--- src/rtl/uart_frame_rx_ctrl.sv ---
// uart_frame_rx_ctrl
// Frames the UART_RX byte stream (SYNC, LEN, LEN payload bytes, CHK) into
// 32-bit little-endian words for the user register bank. A good frame is
// held, with o_frame_valid high, until the consumer pulses i_ack.
//
// Ports:
//   clk_clk        system clock
//   reset_reset    asynchronous reset, active-high
//   i_rx_dv        one-cycle byte strobe from UART_RX
//   i_rx_byte      received byte
//   i_ack          consumer acknowledge, releases a held frame
//   o_wr_en        one-cycle register bank write strobe
//   o_wr_addr      word index 0..15
//   o_wr_data      packed word, unused upper lanes zero
//   o_frame_valid  good frame held in the bank
//   o_frame_len    payload byte count of the held frame
//   o_err_code     last error: 0 none, 1 length, 2 checksum, 3 timeout, 4 overrun
//   o_err_cnt      saturating error count
//   o_busy         frame in progress (LEN/PAYLOAD/CHK)
//
// state   | meaning
// IDLE    | hunting for SYNC_BYTE, other bytes ignored
// LEN     | waiting for the length byte
// PAYLOAD | packing payload bytes into words
// CHK     | waiting for the checksum byte
// HOLD    | good frame held until i_ack
module uart_frame_rx_ctrl #(
  parameter logic [7:0] SYNC_BYTE    = 8'hA5,
  parameter int         MAX_LEN      = 64,
  parameter int         TIMEOUT_CLKS = 50000
) (
  input  logic        clk_clk,
  input  logic        reset_reset,
  input  logic        i_rx_dv,
  input  logic [7:0]  i_rx_byte,
  input  logic        i_ack,
  output logic        o_wr_en,
  output logic [3:0]  o_wr_addr,
  output logic [31:0] o_wr_data,
  output logic        o_frame_valid,
  output logic [6:0]  o_frame_len,
  output logic [2:0]  o_err_code,
  output logic [7:0]  o_err_cnt,
  output logic        o_busy
);

  localparam logic [2:0] S_IDLE    = 3'd0;
  localparam logic [2:0] S_LEN     = 3'd1;
  localparam logic [2:0] S_PAYLOAD = 3'd2;
  localparam logic [2:0] S_CHK     = 3'd3;
  localparam logic [2:0] S_HOLD    = 3'd4;

  localparam logic [2:0] E_LEN = 3'd1;
  localparam logic [2:0] E_CHK = 3'd2;
  localparam logic [2:0] E_TMO = 3'd3;
  localparam logic [2:0] E_OVR = 3'd4;

  // Down-counter loaded on every byte; reaching zero with no byte means the
  // idle count has hit TIMEOUT_CLKS-1 clocks since the last dv.
  localparam int         TW       = $clog2(TIMEOUT_CLKS);
  localparam logic [TW-1:0] TMO_LOAD = TW'(TIMEOUT_CLKS - 2);

  logic [2:0]    state;
  logic [6:0]    len;
  logic [5:0]    idx;
  logic [31:0]   acc;
  logic [7:0]    sum;
  logic [TW-1:0] tmo;

  logic [31:0] word_next;
  logic [7:0]  sum_next;
  logic        last;
  logic        len_bad;
  logic        tmo_done;
  logic        err_evt;
  logic [2:0]  err_val;

  assign word_next = acc | (32'(i_rx_byte) << {idx[1:0], 3'b000});
  assign sum_next  = sum + i_rx_byte;
  assign last      = ({1'b0, idx} == (len - 7'd1));
  assign len_bad   = (i_rx_byte == 8'd0) || (i_rx_byte > 8'(MAX_LEN));
  assign tmo_done  = (tmo == '0);
  assign o_busy    = (state == S_LEN) || (state == S_PAYLOAD) || (state == S_CHK);

  always_comb begin
    err_evt = 1'b0;
    err_val = 3'd0;
    case (state)
      S_LEN: begin
        if (i_rx_dv && len_bad) begin
          err_evt = 1'b1;
          err_val = E_LEN;
        end else if (!i_rx_dv && tmo_done) begin
          err_evt = 1'b1;
          err_val = E_TMO;
        end
      end
      S_PAYLOAD: begin
        if (!i_rx_dv && tmo_done) begin
          err_evt = 1'b1;
          err_val = E_TMO;
        end
      end
      S_CHK: begin
        if (i_rx_dv && sum_next != 8'd0) begin
          err_evt = 1'b1;
          err_val = E_CHK;
        end else if (!i_rx_dv && tmo_done) begin
          err_evt = 1'b1;
          err_val = E_TMO;
        end
      end
      S_HOLD: begin
        // ack wins over a simultaneous byte: the byte is dropped silently
        if (i_rx_dv && !i_ack) begin
          err_evt = 1'b1;
          err_val = E_OVR;
        end
      end
      default: ;
    endcase
  end

  always_ff @(posedge clk_clk or posedge reset_reset) begin
    if (reset_reset) begin
      state         <= S_IDLE;
      len           <= 7'd0;
      idx           <= 6'd0;
      acc           <= 32'd0;
      sum           <= 8'd0;
      tmo           <= '0;
      o_wr_en       <= 1'b0;
      o_wr_addr     <= 4'd0;
      o_wr_data     <= 32'd0;
      o_frame_valid <= 1'b0;
      o_frame_len   <= 7'd0;
      o_err_code    <= 3'd0;
      o_err_cnt     <= 8'd0;
    end else begin
      o_wr_en <= 1'b0;

      if (o_busy) begin
        if (i_rx_dv) tmo <= TMO_LOAD;
        else if (!tmo_done) tmo <= tmo - 1'b1;
      end

      case (state)
        S_IDLE: begin
          if (i_rx_dv && i_rx_byte == SYNC_BYTE) begin
            state <= S_LEN;
            sum   <= 8'd0;
            idx   <= 6'd0;
            acc   <= 32'd0;
            tmo   <= TMO_LOAD;
          end
        end
        S_LEN: begin
          if (i_rx_dv) begin
            if (len_bad) begin
              state <= S_IDLE;
            end else begin
              len   <= i_rx_byte[6:0];
              sum   <= i_rx_byte;
              state <= S_PAYLOAD;
            end
          end else if (tmo_done) begin
            state <= S_IDLE;
          end
        end
        S_PAYLOAD: begin
          if (i_rx_dv) begin
            sum <= sum_next;
            idx <= idx + 6'd1;
            if (idx[1:0] == 2'd3 || last) begin
              o_wr_en   <= 1'b1;
              o_wr_addr <= idx[5:2];
              o_wr_data <= word_next;
              acc       <= 32'd0;
            end else begin
              acc <= word_next;
            end
            if (last) state <= S_CHK;
          end else if (tmo_done) begin
            state <= S_IDLE;
          end
        end
        S_CHK: begin
          if (i_rx_dv) begin
            if (sum_next == 8'd0) begin
              state         <= S_HOLD;
              o_frame_valid <= 1'b1;
              o_frame_len   <= len;
            end else begin
              state <= S_IDLE;
            end
          end else if (tmo_done) begin
            state <= S_IDLE;
          end
        end
        S_HOLD: begin
          if (i_ack) begin
            state         <= S_IDLE;
            o_frame_valid <= 1'b0;
          end
        end
        default: state <= S_IDLE;
      endcase

      // ack clears the error code; an error in the same cycle overrides it
      if (i_ack) o_err_code <= 3'd0;
      if (err_evt) begin
        o_err_code <= err_val;
        if (o_err_cnt != 8'hFF) o_err_cnt <= o_err_cnt + 8'd1;
      end
    end
  end

endmodule

--- config.mk ---
export PLATFORM = asap7
export DESIGN_NAME = uart_frame_rx_ctrl
export DESIGN_NICKNAME = d
export VERILOG_FILES = /design/src/rtl/uart_frame_rx_ctrl.sv
export SDC_FILE = /design/constraint.sdc
export NUM_CORES = 1
export LEC_CHECK = 0
export ABC_AREA = 1
export BUFFER_PORTS_ARGS = -buffer_cell BUFx4_ASAP7_75t_R
export CAP_MARGIN = 10
export CORE_MARGIN = 1.5
export CORE_UTILIZATION = 60
export CORNER = BC
export DETAILED_ROUTE_END_ITERATION = 12
export GPL_TIMING_DRIVEN = 0
export PLACE_DENSITY_LB_ADDON = 0.08
export SKIP_LAST_GASP = 1
export SYNTH_ARGS = -nofsm -noshare
export SYNTH_HDL_FRONTEND = slang
export SYNTH_SLANG_ARGS = --single-unit
--- constraint.sdc ---
# times in ps, capacitances in fF
create_clock -name clk_clk -period 330 [get_ports clk_clk]
set_input_delay 0 -clock clk_clk [delete_from_list [all_inputs] [get_ports clk_clk]]
set_output_delay 0 -clock clk_clk [all_outputs]
set_load 3 [all_outputs]
Word-level counts from Yosys, hierarchy flattened
Index checks and enable logic that the tools add are counted.
{"block": "totals", "regBits": 128, "latch_bits": 0, "ram_bits": 0, "rom_bits": 0, "in_bits": 12, "word_cells": 111, "mem_count": 0}
{"block": "classes", "addsub": 5, "n_mul": 0, "div_mod_pow": 0, "magnitude_cmp": 1, "eq_ne": 16, "shift": 1, "n_mux": 45, "n_bitwise": 2, "n_reduce_logical": 28}
{"cell": "32-bit 2-to-1 mux", "n": 3}
{"cell": "16-bit 2-to-1 mux", "n": 5}
{"cell": "32-bit one-hot mux with 2 select lines", "n": 1}
{"cell": "8-bit 2-to-1 mux", "n": 4}
{"cell": "32-bit OR", "n": 1}
{"cell": "8-bit by 5-bit << shifter with 32-bit output", "n": 1}
{"cell": "3-bit 2-to-1 mux", "n": 10}
{"cell": "8-bit one-hot mux with 3 select lines", "n": 1}
{"cell": "16-bit logical NOT", "n": 1}
{"cell": "8-bit logical NOT", "n": 2}
{"cell": "16-bit by 1-bit subtractor with 16-bit output (second input constant)", "n": 1}
{"cell": "3-bit one-hot mux with 5 select lines", "n": 1}
{"cell": "3-bit AND reduction", "n": 5}
{"cell": "6-bit 2-to-1 mux", "n": 2}
{"cell": "2-bit != test (second input constant)", "n": 6}
{"cell": "3-bit one-hot mux with 4 select lines", "n": 1}
{"cell": "6-bit one-hot mux with 2 select lines", "n": 1}
{"cell": "1-bit 2-to-1 mux", "n": 10}
{"cell": "8-bit by 1-bit adder with 8-bit output (second input constant)", "n": 1}
{"cell": "8-bit adder", "n": 1}
{"cell": "8-bit == test (second input constant)", "n": 1}
{"cell": "8-bit by 7-bit > comparator with 1-bit output (second input constant)", "n": 1}
{"cell": "2-bit 2-to-1 mux", "n": 4}
{"cell": "8-bit != test (second input constant)", "n": 1}
{"cell": "22 further kinds", "n": 33}

Depth between registers and ports, before layout
Gate-level depths: netlist of the first run.
{"block": "depth", "word_depth": 6, "mapped_depth": 16, "mapped_depth_nobuf": 15}

Worst setup path after synthesis of the first run
Ideal clock, no wire load.
{"block": "synth_timing", "path_kind": "flip-flop to flip-flop", "startpoint": "reg sum[1]", "endpoint": "reg o_err_cnt[2]", "setup_ps": 15.0, "arrival_ps": 257.9, "path_slack_ps": 57.1, "stages_incl_launch_ff": 15, "path_cell_list": "DFFASRHQNx1 > BUFx2 > INVx1 > FAx1 > INVx1 > XOR2x2 > NAND2x2 > INVx2 > OAI21x1 > NOR2x1 > NAND2x1 > NOR3x1 > OAI21x1 > AND2x2 > NOR2x2"}
{"block": "synth_via", "elab_chain_cells": 6}
{"element": "from (decl)", "line": "67", "rtl": "logic [7:0] sum;"}
{"element": "from (signal assigned)", "line": "163", "rtl": "sum <= i_rx_byte;"}
{"element": "from (signal assigned)", "line": "172", "rtl": "sum <= sum_next;"}
{"element": "8-bit adder", "line": "79", "rtl": "assign sum_next = sum + i_rx_byte;"}
{"element": "8-bit nonzero test", "line": "105", "rtl": "if (i_rx_dv && sum_next != 8'd0) begin"}
{"element": "1-bit logical AND", "line": "105"}
{"element": "1-bit 2-to-1 mux", "line": "105"}
{"element": "1-bit one-hot mux with 4 select lines", "line": "88", "rtl": "case (state)"}
{"element": "2-bit AND reduction (no line)"}
{"element": "to (signal assigned)", "line": "213", "rtl": "if (o_err_cnt != 8'hFF) o_err_cnt <= o_err_cnt + 8'd1;"}
{"element": "to (decl)", "line": "43", "rtl": "output logic [7:0] o_err_cnt,"}
Every way passes these cells.
A chain may end at the register's enable or synchronous reset.

Worst setup path in the final report of the first run
Ends and elaborated chain as after synthesis.

==> results of run 1 <==
where the power goes:
| group | switching (mW) | internal (mW) | total, mW |
|---|---|---|---|
| sequential | 0.148 | 0.776 | 0.924 |
| clock | 0.273 | 0.353 | 0.626 |
| combinational | 0.917 | 0.717 | 1.63 |
worst reg2reg max path, delay by kind of cell (launching register included):
| family | cells | stage delay (ps) |
|---|---|---|
| xor gates and xnor gates | 1 | 32 |
| AOI/OAI and AO/OA | 2 | 36 |
| and+or+nand+nor | 6 | 84 |
| buffers and inverters | 4 | 63 |
| adders and majority gates | 1 | 31 |
| DFF | 1 | 38 |
Yosys cell counts, types with 2 or more instances:
cell | n | area share
DFFASRHQNx1 | 128 | 0.44
INVx1 | 115 | 0.046
OAI21x1 | 93 | 0.098
NAND2x1 | 70 | 0.056
NOR2x1 | 58 | 0.046
OA21x2 | 48 | 0.044
AO21x1 | 39 | 0.031
OAI22x1 | 32 | 0.042
AOI21x1 | 28 | 0.030
AND2x2 | 27 | 0.021
AND3x1 | 26 | 0.021
BUFx2 | 18 | 0.012
XOR2x2 | 12 | 0.017
AO32x1 | 9 | 0.0095
INVx2 | 8 | 0.0042
AND4x1 | 7 | 0.0065
BUFx6f | 7 | 0.0093
BUFx3 | 6 | 0.0048
XNOR2x2 | 6 | 0.0087
NAND2x2 | 5 | 0.0066
NOR2x2 | 5 | 0.0066
XOR2x1 | 5 | 0.0079
BUFx4f | 4 | 0.0042
OR2x2 | 3 | 0.0024
AOI22x1 | 2 | 0.0026
NAND3x1 | 2 | 0.0029
NOR3x1 | 2 | 0.0029
XNOR2x1 | 2 | 0.0032
through the flow:
| step | utilization | hold WS (ps) |
|---|---|---|
| detailed placement | 0.704 | 19.9 |
| global route | 0.750 | 0.496 |
| global placement | 0.700 | 19.3 |
| floorplan | - | 2.92 |
| CTS | 0.749 | 0.0927 |
| finish | 0.750 | 1.76 |
metal layers:
layer | wire length [microns] | share of wire | up-vias
M5 | 40 | 0.019 | 0
M4 | 239 | 0.11 | 60
M3 | 1040 | 0.48 | 512
M2 | 827 | 0.39 | 4294
M6 | 0 | 0 | 0
M1 | - | - | 2895
M7 | 0 | 0 | -
layout make-up:
cell class	instances	area, sq um	share of cell area
Tie cell	128	5.60	0.0418
Multi-Input combinational cell	488	52.6	0.393
Inverter	125	5.69	0.0425
Timing Repair Buffer	102	9.74	0.0727
Buffer	36	3.43	0.0256
Clock inverter	13	1.63	0.0122
Clock buffer	19	3.83	0.0286
Sequential cell	128	48.5	0.362
Tap cell	98	2.86	0.0213
sequential cells by signal (all words and copies together) (netlist names):
signal and count:
sum 8, o_wr_data 32, o_wr_addr 4, o_err_code 3, tmo 16, o_wr_en 1, o_err_cnt 8, o_frame_valid 1
acc 32, o_frame_len 7, state 3, idx 6, len 7
logic make-up (layout without fill, tap and decap cells):
kind of cell | Yosys count | count (layout) | synth area share
adder cells (fa/ha/maj) | 2 | 2 | 0.00304
AO/OA/AOI/OAI | 252 | 252 | 0.259
buffers and inverters | 161 | 295 | 0.0824
flip-flops | 128 | 128 | 0.440
XOR/XNOR | 25 | 25 | 0.0373
AND/OR/NAND/NOR | 209 | 209 | 0.178
other | 1 | 128 | 0.000397
worst min path at each step:
stage / end / cells after the start / from / slack [ps]
6_report: len[5] / 5 / i_rx_byte[5] / 2
4_1_cts: len[6] / 5 / i_rx_byte[6] / 0.09
5_1_grt: len[2] / 5 / i_rx_byte[2] / 0.5
3_3_place_gp: len[0] / 2 / i_rx_byte[0] / 19
2_1_floorplan: len[1] / 1 / i_rx_byte[1] / 3
3_5_place_dp: len[0] / 2 / i_rx_byte[0] / 20
layout by cell type, fill, tap and decap left out, types with 5 or more instances in the layout:
master | synthesis | final
OA21x2 | 48 | 48
INVx1 | 115 | 114
BUFx6f | 7 | 7
AO21x1 | 39 | 39
INVx4 | 1 | 6
DFFASRHQNx1 | 128 | 128
BUFx3 | 6 | 6
AOI21x1 | 28 | 28
XOR2x1 | 5 | 5
NAND2x1 | 70 | 70
NAND2x2 | 5 | 5
TIEHIx1 | 1 | 128
XOR2x2 | 12 | 12
BUFx4 | 1 | 64
NOR2x2 | 5 | 5
BUFx2 | 18 | 56
AND4x1 | 7 | 7
OAI21x1 | 93 | 93
OAI22x1 | 32 | 32
INVx2 | 8 | 8
XNOR2x2 | 6 | 6
AND2x2 | 27 | 27
AO32x1 | 9 | 9
BUFx10 | 0 | 16
INVx3 | 1 | 5
AND3x1 | 26 | 26
NOR2x1 | 58 | 58
==> flow_metrics.py, run 1 <==
metrics = {
    "status": {
        "status": "finished clean",
    },
    "critical_path": {
        "path_class": "register to register",
        "crit_fanout": 9,
        "reg2reg_to": "o_err_cnt[2]",
        "path_cells": "BUFx2 -> INVx1 -> FAx1 -> INVx1 -> XOR2x2 -> NAND2x2 -> INVx2 -> OAI21x1 -> NOR2x1 -> NAND2x1 -> NOR3x1 -> OAI21x1 -> AND2x2 -> NOR2x2",
        "crit_cells": 14,
        "crit_path_start": "sum[1]",
        "startpoint_type": "register",
        "slowest_stage": "DFFASRHQNx1",
        "cp.buffers_inverters": 4,
        "cp.arrival_ps": 346,
        "timing.rr.start": "sum[1]",
        "crit_family": "simple AND/OR/NAND/NOR gates",
        "required_ps": 377,
        "slowest_delay_ps": 38,
        "cp-endpoint": "o_err_cnt[2]",
        "r2r_cells": 14,
        "timing.reg2reg.setup_slack_ps": 31,
        "endpoint_kind": "register",
    },
    "global_route": {
        "grt_overflow": 0,
        "grt_use_total": 0.0966,
        "grt_pass1_wl_microns": 3520,
        "gr-max-usage-layer": "M2",
        "use_m2": 0.245,
        "grt_util_m4": 0.0240,
        "grt_max_degree": 51,
        "grt_pass1_vias": 6949,
        "use_m3": 0.185,
    },
    "sta": {
        "finalSetupViolations": 0,
        "maxSlewViolCount": 0,
        "fin_crit_sh": 0.906,
        "post-route-min-period_ps": 299,
        "finClkSkew_ps": 4.01,
        "max_freq_mhz": 3340,
        "rsz0062_at_grt": "no",
        "setup_ws_ps": 30.9,
        "hold_violations": 0,
        "worst_pin_slew_ps": 121,
        "fin_setup_tns_ps": 0,
        "max_slew_margin": 0.621,
    },
    "floorplan": {
        "start_util": 0.617,
        "die-area_sq_um": 274,
        "io_pins": 69,
        "rows": 49,
        "coreArea_sq_um": 179,
        "die_h_microns": 16.6,
        "fp.dieW_microns": 16.6,
    },
    "cts": {
        "cts_made_buffers": 17,
        "insertion_delay_ps": 62,
        "clkTransAtPathRegs_ps": 12,
        "cts_buffer_depth": 2,
        "cts_setup_buffers": 0,
        "root_buffer": "BUFx4",
        "hold_buffers": 37,
        "cts_tree": "done",
        "clock_sinks": 128,
        "cts-resized-gates": 0,
        "cts_htree_levels": 4,
    },
    "drt": {
        "drt_first_pass_iters": 4,
        "drc": 0,
        "initialDrtViolationCount": 238,
        "avgViaCountPerCell": 6.83,
        "wl_microns": 2150,
        "ant_nets": 0,
        "vias": 7761,
        "wire_per_inst_microns": 1.89,
    },
    "pwr": {
        "leakage_nw": 69.6,
        "powerDensity_mw_per_mm2": 23800,
        "peakVddDrop_mv": 6.58,
        "finalPower_mw": 3.18,
    },
    "cells_and_area": {
        "area_growth_pct": 21.4,
        "antenna_cells": 0,
        "finish.instance_area_sq_um": 134,
        "nNetsFinal": 1039,
        "fillers": 936,
        "stdcell_count": 1137,
        "layout-drive-gt1-share": 0.280,
    },
    "synthesis": {
        "ys_ff_latch": 128,
        "syn-cell-area_sq_um": 110,
        "synth-seq-area-share": 0.440,
        "ys_types": 39,
        "synth_area_per_cell_sq_um": 0.142,
        "ys_async_sr_fraction": 1.00,
        "syn_inst": 778,
        "yosys_warnings": 1,
        "synthFlopType": "DFFASRHQNx1",
    },
    "placed_design": {
        "detailed_place.area_sq_um": 126,
        "finalWeightedCongestion": 0.541,
        "dp_hpwl_microns": 1590,
        "io_buffers": 62,
        "pre_cts_slack_ps": 36.5,
        "placedCellCount": 1067,
    },
    "run": {
        "cap_violations": 0,
    },
    "hold_path": {
        "hp-class": "primary input to register",
    },
}
(Power assumes the default switching activity.)
==> run 2: changes to the inputs <==
- CORE_MARGIN: 1.5 -> 1
==> run 2 against run 1 <==
  * Maximum frequency up 0.53%
  * Clock power rose by 0.8%
  * Design area up 0.34%
  * Cell count unchanged
  * Sequential power about the same
  * Register-to-register slack improved by 2 ps
  * Largest power group unchanged
  * Highest routed layer unchanged
==> flow_metrics.py, run 2 (synthesized netlist as in run 1, its figures left out) <==
metrics = {
    "status": {
        "status": "finished clean",
    },
    "hold_path": {
        "hp-class": "primary input to register",
    },
    "critical_path": {
        "slowest_delay_ps": 59,
        "cp.buffers_inverters": 2,
        "path_class": "register to register",
        "startpoint_type": "register",
        "timing.reg2reg.setup_slack_ps": 33,
        "required_ps": 377,
        "crit_fanout": 9,
        "cp.arrival_ps": 345,
        "path_cells": "NOR2x2 -> FAx1 -> INVx1 -> XOR2x2 -> NAND2x2 -> INVx2 -> OAI21x1 -> NOR2x1 -> NAND2x1 -> NOR3x1 -> OAI21x1 -> AND2x2 -> NOR2x2",
        "crit_family": "simple AND/OR/NAND/NOR gates",
        "endpoint_kind": "register",
        "slowest_stage": "DFFASRHQNx1",
    },
    "global_route": {
        "grt_use_total": 0.108,
        "grt_max_degree": 60,
        "grt_pass1_wl_microns": 3410,
        "grt_overflow": 0,
        "grt_pass1_vias": 6798,
    },
    "floorplan": {
        "fp.dieW_microns": 15.6,
        "coreArea_sq_um": 179,
        "rows": 49,
        "die-area_sq_um": 242,
        "io_pins": 69,
        "die_h_microns": 15.6,
        "start_util": 0.617,
    },
    "cts": {
        "hold_buffers": 38,
        "cts_tree": "done",
        "cts-resized-gates": 0,
        "cts_made_buffers": 17,
        "cts_htree_levels": 4,
        "clock_sinks": 128,
        "root_buffer": "BUFx4",
        "cts_setup_buffers": 0,
        "cts_buffer_depth": 2,
        "insertion_delay_ps": 62,
        "clkTransAtPathRegs_ps": 13,
    },
    "sta": {
        "fin_crit_sh": 0.901,
        "fin_setup_tns_ps": 0,
        "finClkSkew_ps": 4.11,
        "rsz0062_at_grt": "no",
        "post-route-min-period_ps": 297,
        "hold_violations": 0,
        "max_freq_mhz": 3360,
        "worst_pin_slew_ps": 125,
        "maxSlewViolCount": 0,
        "finalSetupViolations": 0,
        "max_slew_margin": 0.611,
    },
    "placed_design": {
        "finalWeightedCongestion": 0.548,
        "io_buffers": 62,
        "dp_hpwl_microns": 1530,
    },
    "cells_and_area": {
        "antenna_cells": 0,
        "top_regs": "acc (32), o_wr_data (32), tmo (16)",
        "nNetsFinal": 1039,
        "area_growth_pct": 21.9,
        "multiInputGateArea_sq_um": 52.6,
        "layout-drive-gt1-share": 0.280,
        "ff_latch_area_sq_um": 48.5,
        "layout_common_cells": "DFFASRHQNx1 (128), TIEHIx1 (128), INVx1 (114)",
        "fillers": 956,
    },
    "run": {
        "cap_violations": 0,
    },
    "drt": {
        "initialDrtViolationCount": 148,
        "wl_microns": 2100,
        "ant_nets": 0,
        "drt_first_pass_iters": 4,
        "vias": 7692,
        "drc": 0,
        "avgViaCountPerCell": 6.77,
        "wire_per_inst_microns": 1.85,
    },
    "pwr": {
        "leakage_nw": 69.6,
        "powerDensity_mw_per_mm2": 23700,
        "finalPower_mw": 3.19,
        "peakVddDrop_mv": 7.32,
    },
}
[run 2: cell count changes in the layout (fill, tap and decap cells not counted)]
| cell | before | now |
|---|---|---|
| CKINVDCx5p33 | 1 | 3 |
| INVx3 | 5 | 4 |
| INVx5 | 3 | 2 |
| INVx4 | 6 | 5 |
| BUFx2 | 56 | 57 |
[run 2: per-layer routing]
metal / part of all wire / wire [microns] / track usage
M4: 0.11 / 235 / 0.0265
M3: 0.48 / 999 / 0.200
M5: 0.026 / 54 / 0.0274
M6: 0 / 0 / 0
M7: 0 / 0 / 0
M2: 0.39 / 813 / 0.282
[run 2: final cells by class]
class,count,area share
flip-flops and latches,128,0.361
clock buffers,20,0.0291
inverters,125,0.0423
well taps,98,0.0213
tie cells,128,0.0417
multi-input cells,488,0.392
repair buffers,102,0.0725
clock inverters,12,0.0150
plain buffers,36,0.0255
[run 2: final timing paths]
check | end | depth (start not counted) | startpoint
max | o_err_cnt[2] | 13 | sum[0]
min | o_wr_data[25] | 5 | i_rx_byte[1]
max reg2reg | o_err_cnt[2] | 13 | sum[0]
min reg2reg | o_wr_addr[2] | 1 | idx[4]
max in group asynchronous | sum[2] | 7 | reset_reset
min in group asynchronous | o_err_cnt[3] | 7 | reset_reset
[run 2: worst min-delay path, cell delays in order]
cell,delay [ps]
BUFx2,11
BUFx4,21
NAND2x1,16
OA21x2,22
OAI21x1,7
[run 2: per-stage QoR]
step / instances / utilization / area (sq um) / hold slack [ps] / worst slack [ps]
CTS: 1137 / 0.752 / 134 / 0.254 / 34.6
global route: 1137 / 0.752 / 134 / 1.05 / 20.6
detailed placement: 1067 / 0.704 / 126 / 19.5 / 37.2
global placement: 1065 / 0.700 / 125 / 19.3 / 5.05
floorplan: 905 / - / 116 / 2.92 / 57.1
finish: 1137 / 0.752 / 134 / 3.66 / 32.5
[run 2: power breakdown]
part	switching [mW]	internal, mW
Sequential	0.147	0.775
Clock	0.274	0.357
Combinational	0.917	0.716
Total	1.34	1.85
